<file path="src/rtl/rr_arb_pkg.sv">
// Shared types, widths and the winner-search helper for the 16-way round-robin arbiter.
package rr_arb_pkg;

   localparam int unsigned NUM_REQ = 16;
   localparam int unsigned ADDR_W  = 4;
   localparam int unsigned HOLD_W  = 8;

   typedef enum logic [1:0] {
      IDLE  = 2'd0,
      GRANT = 2'd1
   } state_e;

   typedef struct packed {
      logic              found;
      logic [ADDR_W-1:0] index;
   } win_t;

   // First set request at or after ptr, ascending with wrap 15->0.
   // Walking the offsets downward lets the smallest offset overwrite last.
   function automatic win_t next_winner(input logic [NUM_REQ-1:0] req,
                                        input logic [ADDR_W-1:0]  ptr);
      win_t              w;
      logic [ADDR_W-1:0] idx;
      w = '0;
      for (int i = NUM_REQ - 1; i >= 0; i--) begin
         idx = ptr + ADDR_W'(i);
         if (req[idx]) begin
            w.found = 1'b1;
            w.index = idx;
         end
      end
      return w;
   endfunction

endpackage

</file>
<file path="src/rtl/dec_4_to_16.sv">
// Plain 4-to-16 binary-to-one-hot decoder.
module dec_4_to_16 (
   input  logic [3:0]  i_addr,
   output logic [15:0] o_dec
);

   // One bit set at the position given by the address.
   always_comb begin
      o_dec = 16'h0001 << i_addr;
   end

endmodule

</file>
<file path="src/rtl/rr_arb_16.sv">
// 16-requester round-robin arbiter with bounded hold time and a registered winner address.
module rr_arb_16
   import rr_arb_pkg::*;
#(
   parameter int unsigned MAX_HOLD = 8
) (
   input  logic                CLK,
   input  logic                RST,
   input  logic [NUM_REQ-1:0]  REQ,
   output logic                GNT_VALID,
   output logic [ADDR_W-1:0]   ADDR,
   output logic [NUM_REQ-1:0]  DEC,
   output logic [HOLD_W-1:0]   HOLD_CNT
);

   localparam logic [HOLD_W-1:0] LP_MAX_HOLD = HOLD_W'(MAX_HOLD);

   state_e              r_state;
   logic                r_gnt_valid;
   logic [ADDR_W-1:0]   r_addr;
   logic [ADDR_W-1:0]   r_ptr;
   logic [HOLD_W-1:0]   r_hold_cnt;

   logic [ADDR_W-1:0]   w_search_ptr;
   win_t                w_win;
   logic                w_keep;
   logic [NUM_REQ-1:0]  w_dec_raw;

   // A release edge searches from just past the current grantee, not the stale pointer.
   always_comb begin
      w_search_ptr = (r_state == GRANT) ? (r_addr + ADDR_W'(1)) : r_ptr;
      w_win        = next_winner(REQ, w_search_ptr);
      w_keep       = REQ[r_addr] && (r_hold_cnt < LP_MAX_HOLD);
   end

   // Arbitration FSM: pointer, grantee address and hold counter.
   always_ff @(posedge CLK or posedge RST) begin
      if (RST) begin
         r_state     <= IDLE;
         r_gnt_valid <= 1'b0;
         r_addr      <= '0;
         r_ptr       <= '0;
         r_hold_cnt  <= '0;
      end else begin
         case (r_state)
            IDLE: begin
               if (w_win.found) begin
                  r_addr      <= w_win.index;
                  r_gnt_valid <= 1'b1;
                  r_hold_cnt  <= HOLD_W'(1);
                  r_state     <= GRANT;
               end
            end
            GRANT: begin
               if (w_keep) begin
                  r_hold_cnt <= r_hold_cnt + HOLD_W'(1);
               end else begin
                  r_ptr <= r_addr + ADDR_W'(1);
                  if (w_win.found) begin
                     r_addr     <= w_win.index;
                     r_hold_cnt <= HOLD_W'(1);
                  end else begin
                     r_gnt_valid <= 1'b0;
                     r_hold_cnt  <= '0;
                     r_state     <= IDLE;
                  end
               end
            end
            default: begin
               r_state     <= IDLE;
               r_gnt_valid <= 1'b0;
               r_hold_cnt  <= '0;
            end
         endcase
      end
   end

   dec_4_to_16 u_dec (
      .i_addr (r_addr),
      .o_dec  (w_dec_raw)
   );

   // Gate the decoded address so the strobe bus is all zero whenever no grant is active.
   always_comb begin
      DEC = w_dec_raw & {NUM_REQ{r_gnt_valid}};
   end

   assign GNT_VALID = r_gnt_valid;
   assign ADDR      = r_addr;
   assign HOLD_CNT  = r_hold_cnt;

endmodule

</file>
<file path="config.mk">
export PLATFORM = asap7
export DESIGN_NAME = rr_arb_16
export DESIGN_NICKNAME = d
export VERILOG_FILES = /design/src/rtl/rr_arb_pkg.sv /design/src/rtl/dec_4_to_16.sv /design/src/rtl/rr_arb_16.sv
export SDC_FILE = /design/constraint.sdc
export NUM_CORES = 1
export LEC_CHECK = 0
export ABC_AREA = 1
export BUFFER_PORTS_ARGS = -buffer_cell BUFx2_ASAP7_75t_R
export CAP_MARGIN = 20
export CORE_MARGIN = 2.5
export CORE_UTILIZATION = 31
export CORNER = BC
export CTS_CLUSTER_SIZE = 14
export DETAILED_ROUTE_END_ITERATION = 8
export GPL_ROUTABILITY_DRIVEN = 1
export HOLD_SLACK_MARGIN = 3.0
export PLACE_DENSITY = 0.48
export SKIP_CTS_REPAIR_TIMING = 1
export SYNTH_ARGS = -nofsm -noshare
export SYNTH_HDL_FRONTEND = slang
export SYNTH_SLANG_ARGS = --single-unit
</file>
<file path="constraint.sdc">
# times in ps, capacitances in fF
create_clock -name CLK -period 445 [get_ports CLK]
set_input_delay 44.5 -clock CLK [delete_from_list [all_inputs] [get_ports CLK]]
set_output_delay 44.5 -clock CLK [all_outputs]
set_load 2 [all_outputs]
</file>
**After elaboration in Yosys (flattened, before gate mapping)**

Cells that the tools add are included.

- Add/subtract/negate cells: 17
- $lt $le $gt $ge: 18
- Equality and inequality tests: 4
- Shifts and indexed selects: 1
- Muxes and demuxes: 66
- Bitwise gates (word level): 2
- Reduce and logical (&&, ||, !) cells: 6

Operators with widths:

| kind | number |
|---|---|
| 4-bit by 5-bit < comparator with 1-bit output, second input constant | 17 |
| 5-bit 2-to-1 mux | 16 |
| 1-bit binary-select mux with 4-bit select | 17 |
| 4-bit adder, second input constant | 8 |
| 1-bit 2-to-1 mux | 21 |
| 4-bit by 3-bit adder with 4-bit output, second input constant | 4 |
| 16-bit AND | 1 |
| 8-bit 2-to-1 mux | 2 |
| 8-bit one-hot mux with 2 select lines | 1 |
| 1-bit by 4-bit << shifter with 16-bit output, first input constant | 1 |
| 4-bit 2-to-1 mux | 3 |
| 4-bit by 1-bit adder with 4-bit output, second input constant | 2 |
| 4-bit by 2-bit adder with 4-bit output, second input constant | 2 |
| 8-bit by 1-bit adder with 8-bit output, second input constant | 1 |
| 8-bit by 4-bit < comparator with 1-bit output, second input constant | 1 |
| 4-bit one-hot mux with 2 select lines | 1 |
| 2-bit 2-to-1 mux | 3 |
| 2-bit != test, second input constant | 3 |
| 2-bit one-hot mux with 2 select lines | 1 |
| 2-bit AND reduction | 2 |
| 3-bit AND reduction | 1 |
| 2-bit by 1-bit == test with 1-bit output, second input constant | 1 |
| 2-bit logical NOT | 1 |
| 1-bit one-hot mux with 2 select lines | 1 |
| 3 further kinds | 3 |

- Bits in registers: 19
- Bits of input ports: 18
- Output and inout bits: 29
- Logic and storage cells: 119

**Depth between registers and ports, before layout**

Gate-level depths: netlist of run 1.

- Depth in word-level cells: 24
- Depth in mapped cells: 22
- Depth with buffers taken out: 22

**Modules after synthesis**

From an unflattened synthesis of run 1, not the netlist that was laid out.

- Cell total of the unflattened synthesis: 487
- Area total of the unflattened synthesis: 51.555 um^2

By module, submodules not included:

| module | times used | cells an instance | area an instance (um^2) | sequential area each (um^2) |
|---|---|---|---|---|
| rr_arb_16 | 1 | 455 | 47.720 | 4.928 |
| dec_4_to_16 | 1 | 32 | 3.835 | 0.000 |

**Least setup slack after synthesis of run 1**

No wires, ideal clock.

- Path kind: register to register
- Start point: register GNT_VALID (netlist name)
- End point: register r_addr[0] (netlist: ADDR[0])
- Setup time: 15.0 ps
- Data arrival time: 334.5 ps
- Required time: 430.0 ps
- Setup slack: 95.5 ps
- Stages on the path, launching flop included: 23
- Buffers on the path: 2
- Cell sequence: DFFASRHQNx1 BUFx6f AND2x4 NOR2x2 BUFx4f NOR2x1 OAI21x1 OAI21x1 NAND2x1 AND2x2 NOR2x1 NOR2x2 INVx3 AO21x1 AOI21x1 NAND2x1 AOI21x1 AOI21x1 OAI21x1 AOI21x1 OAI21x1 AOI21x1 OAI21x1

RTL lines:

| what | line | source |
|---|---|---|
| end signal: assignment | rr_arb_16.sv:48 | `r_addr <= w_win.index;` |
| end signal: assignment | rr_arb_16.sv:60 | `r_addr <= w_win.index;` |
| end: declaration | rr_arb_16.sv:20 | `logic [ADDR_W-1:0] r_addr;` |

**Worst setup path after layout of run 1**

- Start point: register r_addr[0] (netlist: ADDR[0])
- End point: register r_addr[3] (netlist: ADDR[3])

- Cells in the longest elaborated chain, start to end: 24

RTL lines:

| what | line | source |
|---|---|---|
| 4-bit by 1-bit adder with 4-bit output | rr_arb_16.sv:31 | `w_search_ptr = (r_state == GRANT) ? (r_addr + ADDR_W'(1)) : r_ptr;` |
| 4-bit 2-to-1 mux | rr_arb_16.sv:31 |  |
| 4-bit adder | rr_arb_pkg.sv:26 | `idx = ptr + ADDR_W'(i);` |
| 1-bit binary-select mux with 4-bit select | rr_arb_pkg.sv:27 | `if (req[idx]) begin` |
| 1-bit 2-to-1 mux (not written as such) | rr_arb_pkg.sv:27 |  |
| 5-bit 2-to-1 mux (16 in a row) | rr_arb_pkg.sv:27 |  |
| 4-bit 2-to-1 mux | rr_arb_16.sv:47, rr_arb_16.sv:59 |  |
| 4-bit 2-to-1 mux | rr_arb_16.sv:55 | `if (w_keep) begin` |
| 4-bit one-hot mux with 2 select lines | rr_arb_16.sv:45 | `case (r_state)` |

Several ways; a longest one is shown, not always the timed one. The select of a mux whose other input is x is not followed.
A chain may end at the register's enable or synchronous reset.

==> impl_metrics.env, run 1 <==
export IMPL_synthSimpleGateAreaFrac_pct=37.6
export IMPL_cp_end_kind="flip-flop"
export IMPL_cts_buffers=3
export IMPL_fp_dieArea_sq_um=314
export IMPL_finalHoldViolations=0
export IMPL_relSlewSlack_pct=73.3
export IMPL_syn_to_final_growth_pct=11.5
export IMPL_critPathTopFamily="simple AND/OR/NAND/NOR gates"
export IMPL_io_pins=47
export IMPL_portBuffers=42
export IMPL_hpwlAfterDp_um=1140
export IMPL_clkTransAtPathRegs_ps=13
export IMPL_arrival_ps=438
export IMPL_cts_tree="built"
export IMPL_drtIter0Drc=58
export IMPL_synth_distinct_cells=37
export IMPL_gp_congestion=0.583
export IMPL_layout_nets=546
export IMPL_tightest_slew_ps=85.3
export IMPL_slowest_stage="DFFASRHQNx1"
export IMPL_synth_compound_gate_area_share_pct=37.9
export IMPL_clkLatencyLatePin_ps=36
export IMPL_layout_drive_gt1_share_pct=30.7
export IMPL_setup_viol=0
export IMPL_maxCapViolations=0
export IMPL_numClockSinks=13
export IMPL_cp_cell_sequence="BUFx3, XNOR2x1, AOI21x1, BUFx3, NAND2x2, NAND2x1, NOR2x1, OR2x2, AO21x1, AND2x4, NOR2x2, AND4x1, NAND2x2, AND2x4, INVx3, NOR2x1, AOI21x1"
export IMPL_path_buf_inv=3
export IMPL_outcome="finished clean"
export IMPL_totalWireLength_um=1280
export IMPL_design_area_sq_um=56.1
export IMPL_cp_required_ps=469
export IMPL_fp_dieH_um=17.7
export IMPL_syn_area_per_cell_sq_um=0.106
export IMPL_synth_ff_type="DFFASRHQNx1"
export IMPL_synth_top_area_cell="NAND2x1"
export IMPL_crit_fanout=10
export IMPL_critical_path_class="reg2reg"
export IMPL_hp_class="in2async"
export IMPL_finalCriticalPeriod_ps=414
export IMPL_cpPeakStageDelay_ps=75
export IMPL_syn_cell_area_sq_um=50.3
export IMPL_rsz0062_at_grt="false"
export IMPL_drv_slew=0
export IMPL_synth_top_area_share_pct=11.1
export IMPL_drt_first_pass_iters=4
export IMPL_core_area_sq_um=158
export IMPL_yosys_warnings=1
export IMPL_synthAdderAreaFrac_pct=0
export IMPL_synth_cells=473
export IMPL_grt_overflow=0
export IMPL_tns_ps=0
export IMPL_clock_path_buffers=2
export IMPL_async_flop_share_pct=100
export IMPL_synth_comb_area_leader="compound AO/OA/AOI/OAI gates"
export IMPL_yosysSeqAreaShare_pct=9.80
export IMPL_timing_hold_ws_ps=23.9
export IMPL_num_rows=46
export IMPL_grt_pass1_wl_um=2030
export IMPL_antenna_cells=0
export IMPL_synth_seq_cells=13
export IMPL_remaining_drc_errors=0
export IMPL_die_x_um=17.7
export IMPL_fmax_mhz=2420
export IMPL_post_dp_cell_area_sq_um=55.7
export IMPL_cts_root_buffer="BUFx4"
export IMPL_synthTopCellsByArea="NAND2x1 (11%), OAI21x1 (11%), AOI21x1 (10%), DFFASRHQNx1 (9.8%), NOR2x1 (9.6%)"
export IMPL_finalCritPeriodShare_pct=93.0
export IMPL_grt_start_max_net_pins=21
export IMPL_grt_pass1_vias=3931
export IMPL_ant_nets=0
export IMPL_htree_num_levels=1
export IMPL_wl_per_cell_um=2.07
export IMPL_skew_ps=1.24
export IMPL_final_core_util_pct=35.6
export IMPL_drt_vias_per_instance=6.46
export IMPL_cp_start_kind="flip-flop"
export IMPL_vias=4000
export IMPL_grt_usage_pct=4.87
export IMPL_start_util_pct=31.9
export IMPL_synth_xor_area_share_pct=5.80
[state kept, by name, indices dropped and copies added (netlist names)]
signal,flops
ADDR,4
HOLD_CNT,4
r_ptr,4
GNT_VALID,1
[cells in the mapped netlist (2+ instances only)]
cell type	count
INVx1	40
AO22x1	4
NOR3x1	2
OR2x2	4
AO32x1	3
INVx3	2
NAND2x2	8
AO21x1	44
NOR2x2	7
AO21x2	2
OAI21x1	46
NOR2x1	55
INVx2	4
DFFASRHQNx1	13
AND3x1	21
BUFx4f	5
OA21x2	24
NAND2x1	64
AND2x2	29
BUFx2	8
XOR2x2	16
BUFx6f	4
AO221x1	5
AND2x4	4
BUFx3	3
AOI21x1	45
[final cells by class]
class,count,area (sq um)
Multi-Input combinational cell,391,40.9
Inverter,46,2.13
Clock buffer,4,0.379
Sequential cell,13,4.93
Tie cell,17,0.744
Fill cell,827,102
Timing Repair Buffer,56,4.34
Tap cell,92,2.68
[stage by stage]
stage                     std cells  setup WS, ps
final                           619          31.3
after global routing            619          15.8
after CTS                       619          31.2
after detailed placement        615          33.8
after global placement          615          32.5
after floorplan                 488          95.5
[layer usage]
layer	track usage [%]	wire length [um]	vias up
M6	0	0	0
M3	10.5	637	159
M5	0.493	18	0
M1	-	-	1666
M7	0	0	-
M2	10.7	523	2148
M4	1.57	102	27
[path summary, 6_finish.rpt]
| kind | end | depth (start not counted) | slack, ps | from |
|---|---|---|---|---|
| worst max-delay path | ADDR[3] | 17 | 31 | ADDR[0] |
| worst min-delay path | r_ptr[3] | 2 | 24 | RST |
| worst max register to register | ADDR[3] | 17 | 31 | ADDR[0] |
| worst min register to register | HOLD_CNT[1] | 2 | 56 | HOLD_CNT[1] |
| max in group asynchronous | GNT_VALID | 2 | 407 | RST |
| min in group CLK | HOLD_CNT[1] | 2 | 56 | HOLD_CNT[1] |
[cell usage in the layout (no fill, tap or decap), types with 2 or more instances in the layout]
cell type,n
INVx1,40
OA21x2,24
INVx2,4
BUFx3,13
NAND2x1,64
AOI21x1,45
BUFx4,3
AO21x1,44
NOR2x1,55
NOR2x2,7
TIEHIx1,13
AND2x4,4
INVx3,2
OR2x2,4
XOR2x2,16
AO32x1,3
AND2x2,29
NAND2x2,8
AO21x2,2
BUFx2,43
AO22x1,4
NOR3x1,2
TIELOx1,4
OAI21x1,46
AO221x1,5
DFFASRHQNx1,13
AND3x1,21
[worst register-to-register path, stage delays in order (launching register included)]
cell         delay (ps)
DFFASRHQNx1          75
BUFx3                31
XNOR2x1              16
AOI21x1              25
BUFx3                31
NAND2x2              20
NAND2x1              27
NOR2x1               19
OR2x2                19
AO21x1               17
AND2x4               18
NOR2x2               15
AND4x1               30
NAND2x2              12
AND2x4               21
INVx3                 8
NOR2x1                9
AOI21x1               8
[cell families after synthesis]
logic type | count (synthesis)
simple gates | 198
compound gates | 175
buf+inv | 67
xor+xnor | 18
flops | 13
other cells | 2
Power of run 1 is not shown: default switching activity piles up to over one toggle a cycle in this logic, so the estimate is an artifact.
==> inputs of run 2 (changes only) <==
--- a/config.mk
+++ b/config.mk
@@ -5,17 +5,17 @@
 export SDC_FILE = /design/constraint.sdc
 export NUM_CORES = 1
 export LEC_CHECK = 0
-export ABC_AREA = 1
+export ABC_AREA = 0
 export BUFFER_PORTS_ARGS = -buffer_cell BUFx2_ASAP7_75t_R
 export CAP_MARGIN = 20
 export CORE_MARGIN = 2.5
-export CORE_UTILIZATION = 31
+export CORE_UTILIZATION = 33
 export CORNER = BC
 export CTS_CLUSTER_SIZE = 14
 export DETAILED_ROUTE_END_ITERATION = 8
 export GPL_ROUTABILITY_DRIVEN = 1
 export HOLD_SLACK_MARGIN = 3.0
-export PLACE_DENSITY = 0.48
+export PLACE_DENSITY = 0.5
 export SKIP_CTS_REPAIR_TIMING = 1
 export SYNTH_ARGS = -nofsm -noshare
 export SYNTH_HDL_FRONTEND = slang
==> run 2 against run 1 <==
Synthesized cell count shrank 4.9%. Fmax is 1.1% lower. Clock skew rose by 0.29 ps. Highest routed layer unchanged. Register-to-register slack got worse by 5 ps.
==> impl_metrics.env, run 2 <==
export IMPL_core_area_sq_um=144
export IMPL_maxCapViolations=0
export IMPL_drt_first_pass_iters=3
export IMPL_synth_cells=450
export IMPL_remaining_drc_errors=0
export IMPL_relSlewSlack_pct=75.0
export IMPL_synth_top_area_cell="DFFASRHQNx1"
export IMPL_fill_cells=765
export IMPL_die_x_um=17.2
export IMPL_finalCriticalPeriod_ps=418
export IMPL_synthTopCellsByCount="AND3x1 (52), OA21x2 (46), OR3x1 (42), AO21x1 (41), AND2x2 (35)"
export IMPL_async_flop_share_pct=100
export IMPL_cts_tree="built"
export IMPL_slowest_stage="DFFASRHQNx1"
export IMPL_critical_path_class="reg2reg"
export IMPL_cp_end_kind="flip-flop"
export IMPL_cp_cell_sequence="INVx4, NOR2x1, AO21x1, BUFx6f, OR3x1, OA211x2, OA21x2, OR2x2, OR4x1, OR4x1, NAND2x2, OR2x2, OR3x1, OA211x2"
export IMPL_drv_slew=0
export IMPL_grt_start_max_net_pins=24
export IMPL_hp_class="in2async"
export IMPL_cpPeakStageDelay_ps=67
export IMPL_layout_drive_gt1_share_pct=42.4
export IMPL_setup_viol=0
export IMPL_hpwlAfterDp_um=1210
export IMPL_drtIter0Drc=120
export IMPL_layout_commonest_cell="AND3x1"
export IMPL_synth_top_area_share_pct=10.1
export IMPL_syn_cell_area_sq_um=48.9
export IMPL_finalHoldViolations=0
export IMPL_synth_seq_cells=13
export IMPL_clkTransAtPathRegs_ps=13
export IMPL_cts_root_buffer="BUFx4"
export IMPL_synthTopCellsByArea="DFFASRHQNx1 (10%), OA21x2 (9.6%), AND3x1 (9.3%), OR3x1 (7.5%), AO21x1 (7.3%)"
export IMPL_antenna_cells=0
export IMPL_portBuffers=42
export IMPL_wl_per_cell_um=2.48
export IMPL_synth_ff_type="DFFASRHQNx1"
export IMPL_finalCritPeriodShare_pct=94.0
export IMPL_numClockSinks=13
export IMPL_outcome="finished clean"
export IMPL_grt_usage_pct=5.56
export IMPL_io_pins=47
export IMPL_drt_vias_per_instance=7.85
export IMPL_syn_area_per_cell_sq_um=0.109
export IMPL_syn_to_final_growth_pct=10.2
export IMPL_start_util_pct=34.0
export IMPL_yosysSeqAreaShare_pct=10.1
export IMPL_grt_pass1_wl_um=2160
export IMPL_htree_num_levels=1
export IMPL_layout_nets=512
export IMPL_cp_start_kind="flip-flop"
export IMPL_cts_buffers=3
export IMPL_vias=4558
export IMPL_num_rows=44
export IMPL_cp_required_ps=468
export IMPL_yosys_warnings=1
export IMPL_yosysMostFrequentCell="AND3x1"
export IMPL_grt_pass1_vias=3897
export IMPL_grt_overflow=0
export IMPL_ant_nets=0
export IMPL_fp_dieArea_sq_um=295
export IMPL_most_common_layout_cells="AND3x1 (52), OA21x2 (46), BUFx2 (43)"
export IMPL_arrival_ps=441
export IMPL_fp_dieH_um=17.2
export IMPL_fmax_mhz=2390
export IMPL_synth_distinct_cells=45
export IMPL_clock_path_buffers=2
export IMPL_gp_congestion=0.601
export IMPL_clkLatencyLatePin_ps=36
export IMPL_crit_fanout=14
export IMPL_totalWireLength_um=1440
export IMPL_tns_ps=0
export IMPL_rsz0062_at_grt="false"
export IMPL_skew_ps=1.53
export IMPL_tightest_slew_ps=80.1
[run 2: cell count changes after synthesis, sizes merged, moves of 10 or more]
cell	delta
AOI21	-37
OR3	+43
XOR2	-17
INV	-24
AND3	+32
NAND2	-53
OR2	+14
NOR2	-46
OA21	+22
OR4	+14
XNOR2	+19
OAI21	-36
BUF	+10
OA211	+23
[run 2: logic make-up after synthesis]
kind of cell | count (synthesis) | share of synthesized area, %
buffers and inverters | 53 | 8.41
XOR/XNOR | 20 | 6.74
other | 2 | 0.179
flip-flops | 13 | 10.1
AND/OR/NAND/NOR | 205 | 38.2
AO/OA/AOI/OAI | 157 | 36.4
[run 2: final timing paths]
check | from | end | slack [ps] | depth (start not counted)
max in group asynchronous | RST | ADDR[2] | 406 | 2
setup reg to reg | GNT_VALID | ADDR[0] | 27 | 14
hold / removal | RST | r_ptr[3] | 24 | 2
min in group CLK | HOLD_CNT[2] | HOLD_CNT[3] | 45 | 1
setup / recovery | GNT_VALID | ADDR[0] | 27 | 14
hold reg to reg | HOLD_CNT[2] | HOLD_CNT[3] | 45 | 1
[run 2: worst max-delay path, delay by kind of cell (launching register included)]
| kind | cells | cell delay [ps] |
|---|---|---|
| compound gates | 4 | 103 |
| buf+inv | 2 | 50 |
| flops | 1 | 67 |
| simple gates | 8 | 174 |
[run 2: routing by layer]
layer  track usage, %  up-vias  wire length [um]
M7                  0        -                 0
M6                  0        0                 0
M5              0.647        0                20
M4               1.97       28               155
M3               11.3      290               702
M2               12.8     2529               565
M1                  -     1711                 -
[run 2: layout make-up]
| type | instances | area [sq um] | area share (%) |
|---|---|---|---|
| repair buffers | 55 | 4.46 | 8.28 |
| multi-input cells | 382 | 39.7 | 73.8 |
| clock buffers | 4 | 0.379 | 0.704 |
| inverters | 22 | 1.05 | 1.95 |
| flip-flops and latches | 13 | 4.93 | 9.15 |
| tie cells | 17 | 0.744 | 1.38 |
| well taps | 88 | 2.57 | 4.76 |
[run 2: stage by stage]
stage / std cells / hold WS, ps / utilization, % / area, sq um / setup WS, ps
final: 581 / 24.3 / 37.5 / 53.9 / 26.8
after global routing: 581 / 24.4 / 37.5 / 53.9 / 19.0
after CTS: 581 / 24.8 / 37.5 / 53.9 / 31.9
after detailed placement: 577 / 43.3 / 37.2 / 53.5 / 33.9
after global placement: 576 / 44.2 / 37.1 / 53.3 / 35.9
after floorplan: 465 / 41.4 / - / 49.5 / 63.4
Power of run 2 is left out for the same reason.
==> inputs of run 3 (changes only) <==
--- a/config.mk
+++ b/config.mk
@@ -8,6 +8,8 @@
 export ABC_AREA = 0
 export BUFFER_PORTS_ARGS = -buffer_cell BUFx2_ASAP7_75t_R
 export CAP_MARGIN = 20
+export CELL_PAD_IN_SITES_DETAIL_PLACEMENT = 1
+export CELL_PAD_IN_SITES_GLOBAL_PLACEMENT = 1
 export CORE_MARGIN = 2.5
 export CORE_UTILIZATION = 33
 export CORNER = BC
@@ -15,7 +17,7 @@
 export DETAILED_ROUTE_END_ITERATION = 8
 export GPL_ROUTABILITY_DRIVEN = 1
 export HOLD_SLACK_MARGIN = 3.0
-export PLACE_DENSITY = 0.5
+export PLACE_DENSITY = 0.64
 export SKIP_CTS_REPAIR_TIMING = 1
 export SYNTH_ARGS = -nofsm -noshare
 export SYNTH_HDL_FRONTEND = slang
==> constraint.sdc (replaced) <==
# times in ps, capacitances in fF
create_clock -name CLK -period 340 [get_ports CLK]
set_input_delay 34 -clock CLK [delete_from_list [all_inputs] [get_ports CLK]]
set_output_delay 34 -clock CLK [all_outputs]
set_load 2 [all_outputs]
==> run 3 against run 2 <==
The flow now finishes with violations (negative setup slack). Die area unchanged. Register-to-register slack worse by 58 ps. Non-clock buffer count up 95.
==> impl_metrics.env, run 3 (synthesis results as in run 2) <==
export IMPL_layout_nets=608
export IMPL_layout_drive_gt1_share_pct=53.3
export IMPL_critical_path_class="reg2reg"
export IMPL_cp_start_kind="flip-flop"
export IMPL_cts_root_buffer="BUFx4"
export IMPL_fmax_mhz=2690
export IMPL_fin_ws_ps=-31.2
export IMPL_hp_class="in2async"
export IMPL_start_util_pct=34.0
export IMPL_syn_to_final_growth_pct=29.3
export IMPL_finalHoldViolations=0
export IMPL_setup_viol=8
export IMPL_grt_pass1_wl_um=2430
export IMPL_grt_overflow=0
export IMPL_drt_first_pass_iters=4
export IMPL_wl_per_cell_um=2.39
export IMPL_ff2ff_path_depth=14
export IMPL_maxCapViolations=0
export IMPL_grt_usage_pct=6.22
export IMPL_violations="negative setup slack"
export IMPL_crit_fanout=9
export IMPL_relSlewSlack_pct=73.7
export IMPL_num_rows=44
export IMPL_ant_nets=0
export IMPL_clkTransAtPathRegs_ps=14
export IMPL_fill_cells=1024
export IMPL_die_x_um=17.2
export IMPL_totalWireLength_um=1620
export IMPL_remaining_drc_errors=0
export IMPL_rsz0062_at_grt="true"
export IMPL_cp_end_kind="flip-flop"
export IMPL_io_pins=47
export IMPL_clock_path_buffers=2
export IMPL_tightest_slew_ps=84.2
export IMPL_htree_num_levels=1
export IMPL_gp_congestion=0.618
export IMPL_antenna_cells=0
export IMPL_final_core_util_pct=44.0
export IMPL_finalCritPeriodShare_pct=109
export IMPL_portBuffers=42
export IMPL_finalCriticalPeriod_ps=371
export IMPL_drt_vias_per_instance=7.29
export IMPL_cp_required_ps=372
export IMPL_skew_ps=1.88
export IMPL_clkLatencyLatePin_ps=37
export IMPL_fp_dieArea_sq_um=295
export IMPL_most_common_layout_cells="BUFx3 (93), AND3x1 (51), OA21x2 (46)"
export IMPL_numClockSinks=13
export IMPL_grt_start_max_net_pins=21
export IMPL_layout_commonest_cell="BUFx3"
export IMPL_core_area_sq_um=144
export IMPL_hpwlAfterDp_um=1380
export IMPL_timing_hold_ws_ps=14.2
export IMPL_fp_dieH_um=17.2
export IMPL_cts_buffers=3
export IMPL_arrival_ps=403
export IMPL_drtIter0Drc=87
export IMPL_outcome="finished, violations left"
export IMPL_cts_tree="built"
export IMPL_grt_pass1_vias=4577
export IMPL_drv_slew=0
export IMPL_vias=4935
-- run 3: worst paths after layout --
| check | end | start | slack, ps |
|---|---|---|---|
| max | ADDR[0] | ADDR[1] | -31 |
| min | HOLD_CNT[0] | RST | 14 |
| max reg2reg | ADDR[0] | ADDR[1] | -31 |
| min reg2reg | HOLD_CNT[3] | HOLD_CNT[2] | 44 |
| max in group asynchronous | HOLD_CNT[3] | RST | 311 |
| min in group CLK | HOLD_CNT[3] | HOLD_CNT[2] | 44 |
-- run 3: final cells by class --
type                    instances  area (sq um)  share of cell area (%)
multi-input cells             383          40.2                    63.6
tie cells                      17         0.744                    1.18
inverters                      22          1.06                    1.68
clock buffers                   4         0.379                   0.600
well taps                      88          2.57                    4.06
flip-flops and latches         13          4.93                    7.80
repair buffers                150          13.4                    21.1
-- run 3: layer usage --
metal,up-vias,wire length (um),track usage [%]
M3,218,837,13.6
M4,29,144,1.94
M7,-,0,0
M5,0,25,0.661
M1,1904,-,-
M2,2784,610,13.4
M6,0,0,0
-- run 3: critical path: stages (launching register included) --
cell         delay, ps
DFFASRHQNx1         55
NOR2x2              20
XNOR2x1             22
AO21x2              25
BUFx6f              18
OR3x1               20
OA211x2             30
OA21x2              20
OR4x1               27
OA221x2             25
AO31x2              15
OR4x1               26
AND4x1              15
OR3x1               19
OA211x2             25
-- run 3: through the flow --
step / setup slack, ps / setup TNS [ps] / std cells / cell area (sq um)
6_report: -31.2 / -205 / 677 / 63.2
5_1_grt: -39.3 / -258 / 677 / 63.2
4_1_cts: -42.7 / -282 / 670 / 62.1
3_5_place_dp: -41.0 / -267 / 666 / 61.7
3_3_place_gp: -35.5 / -228 / 666 / 61.7
2_1_floorplan: -39.4 / -199 / 465 / 49.5
Power of run 3 is left out for the same reason.
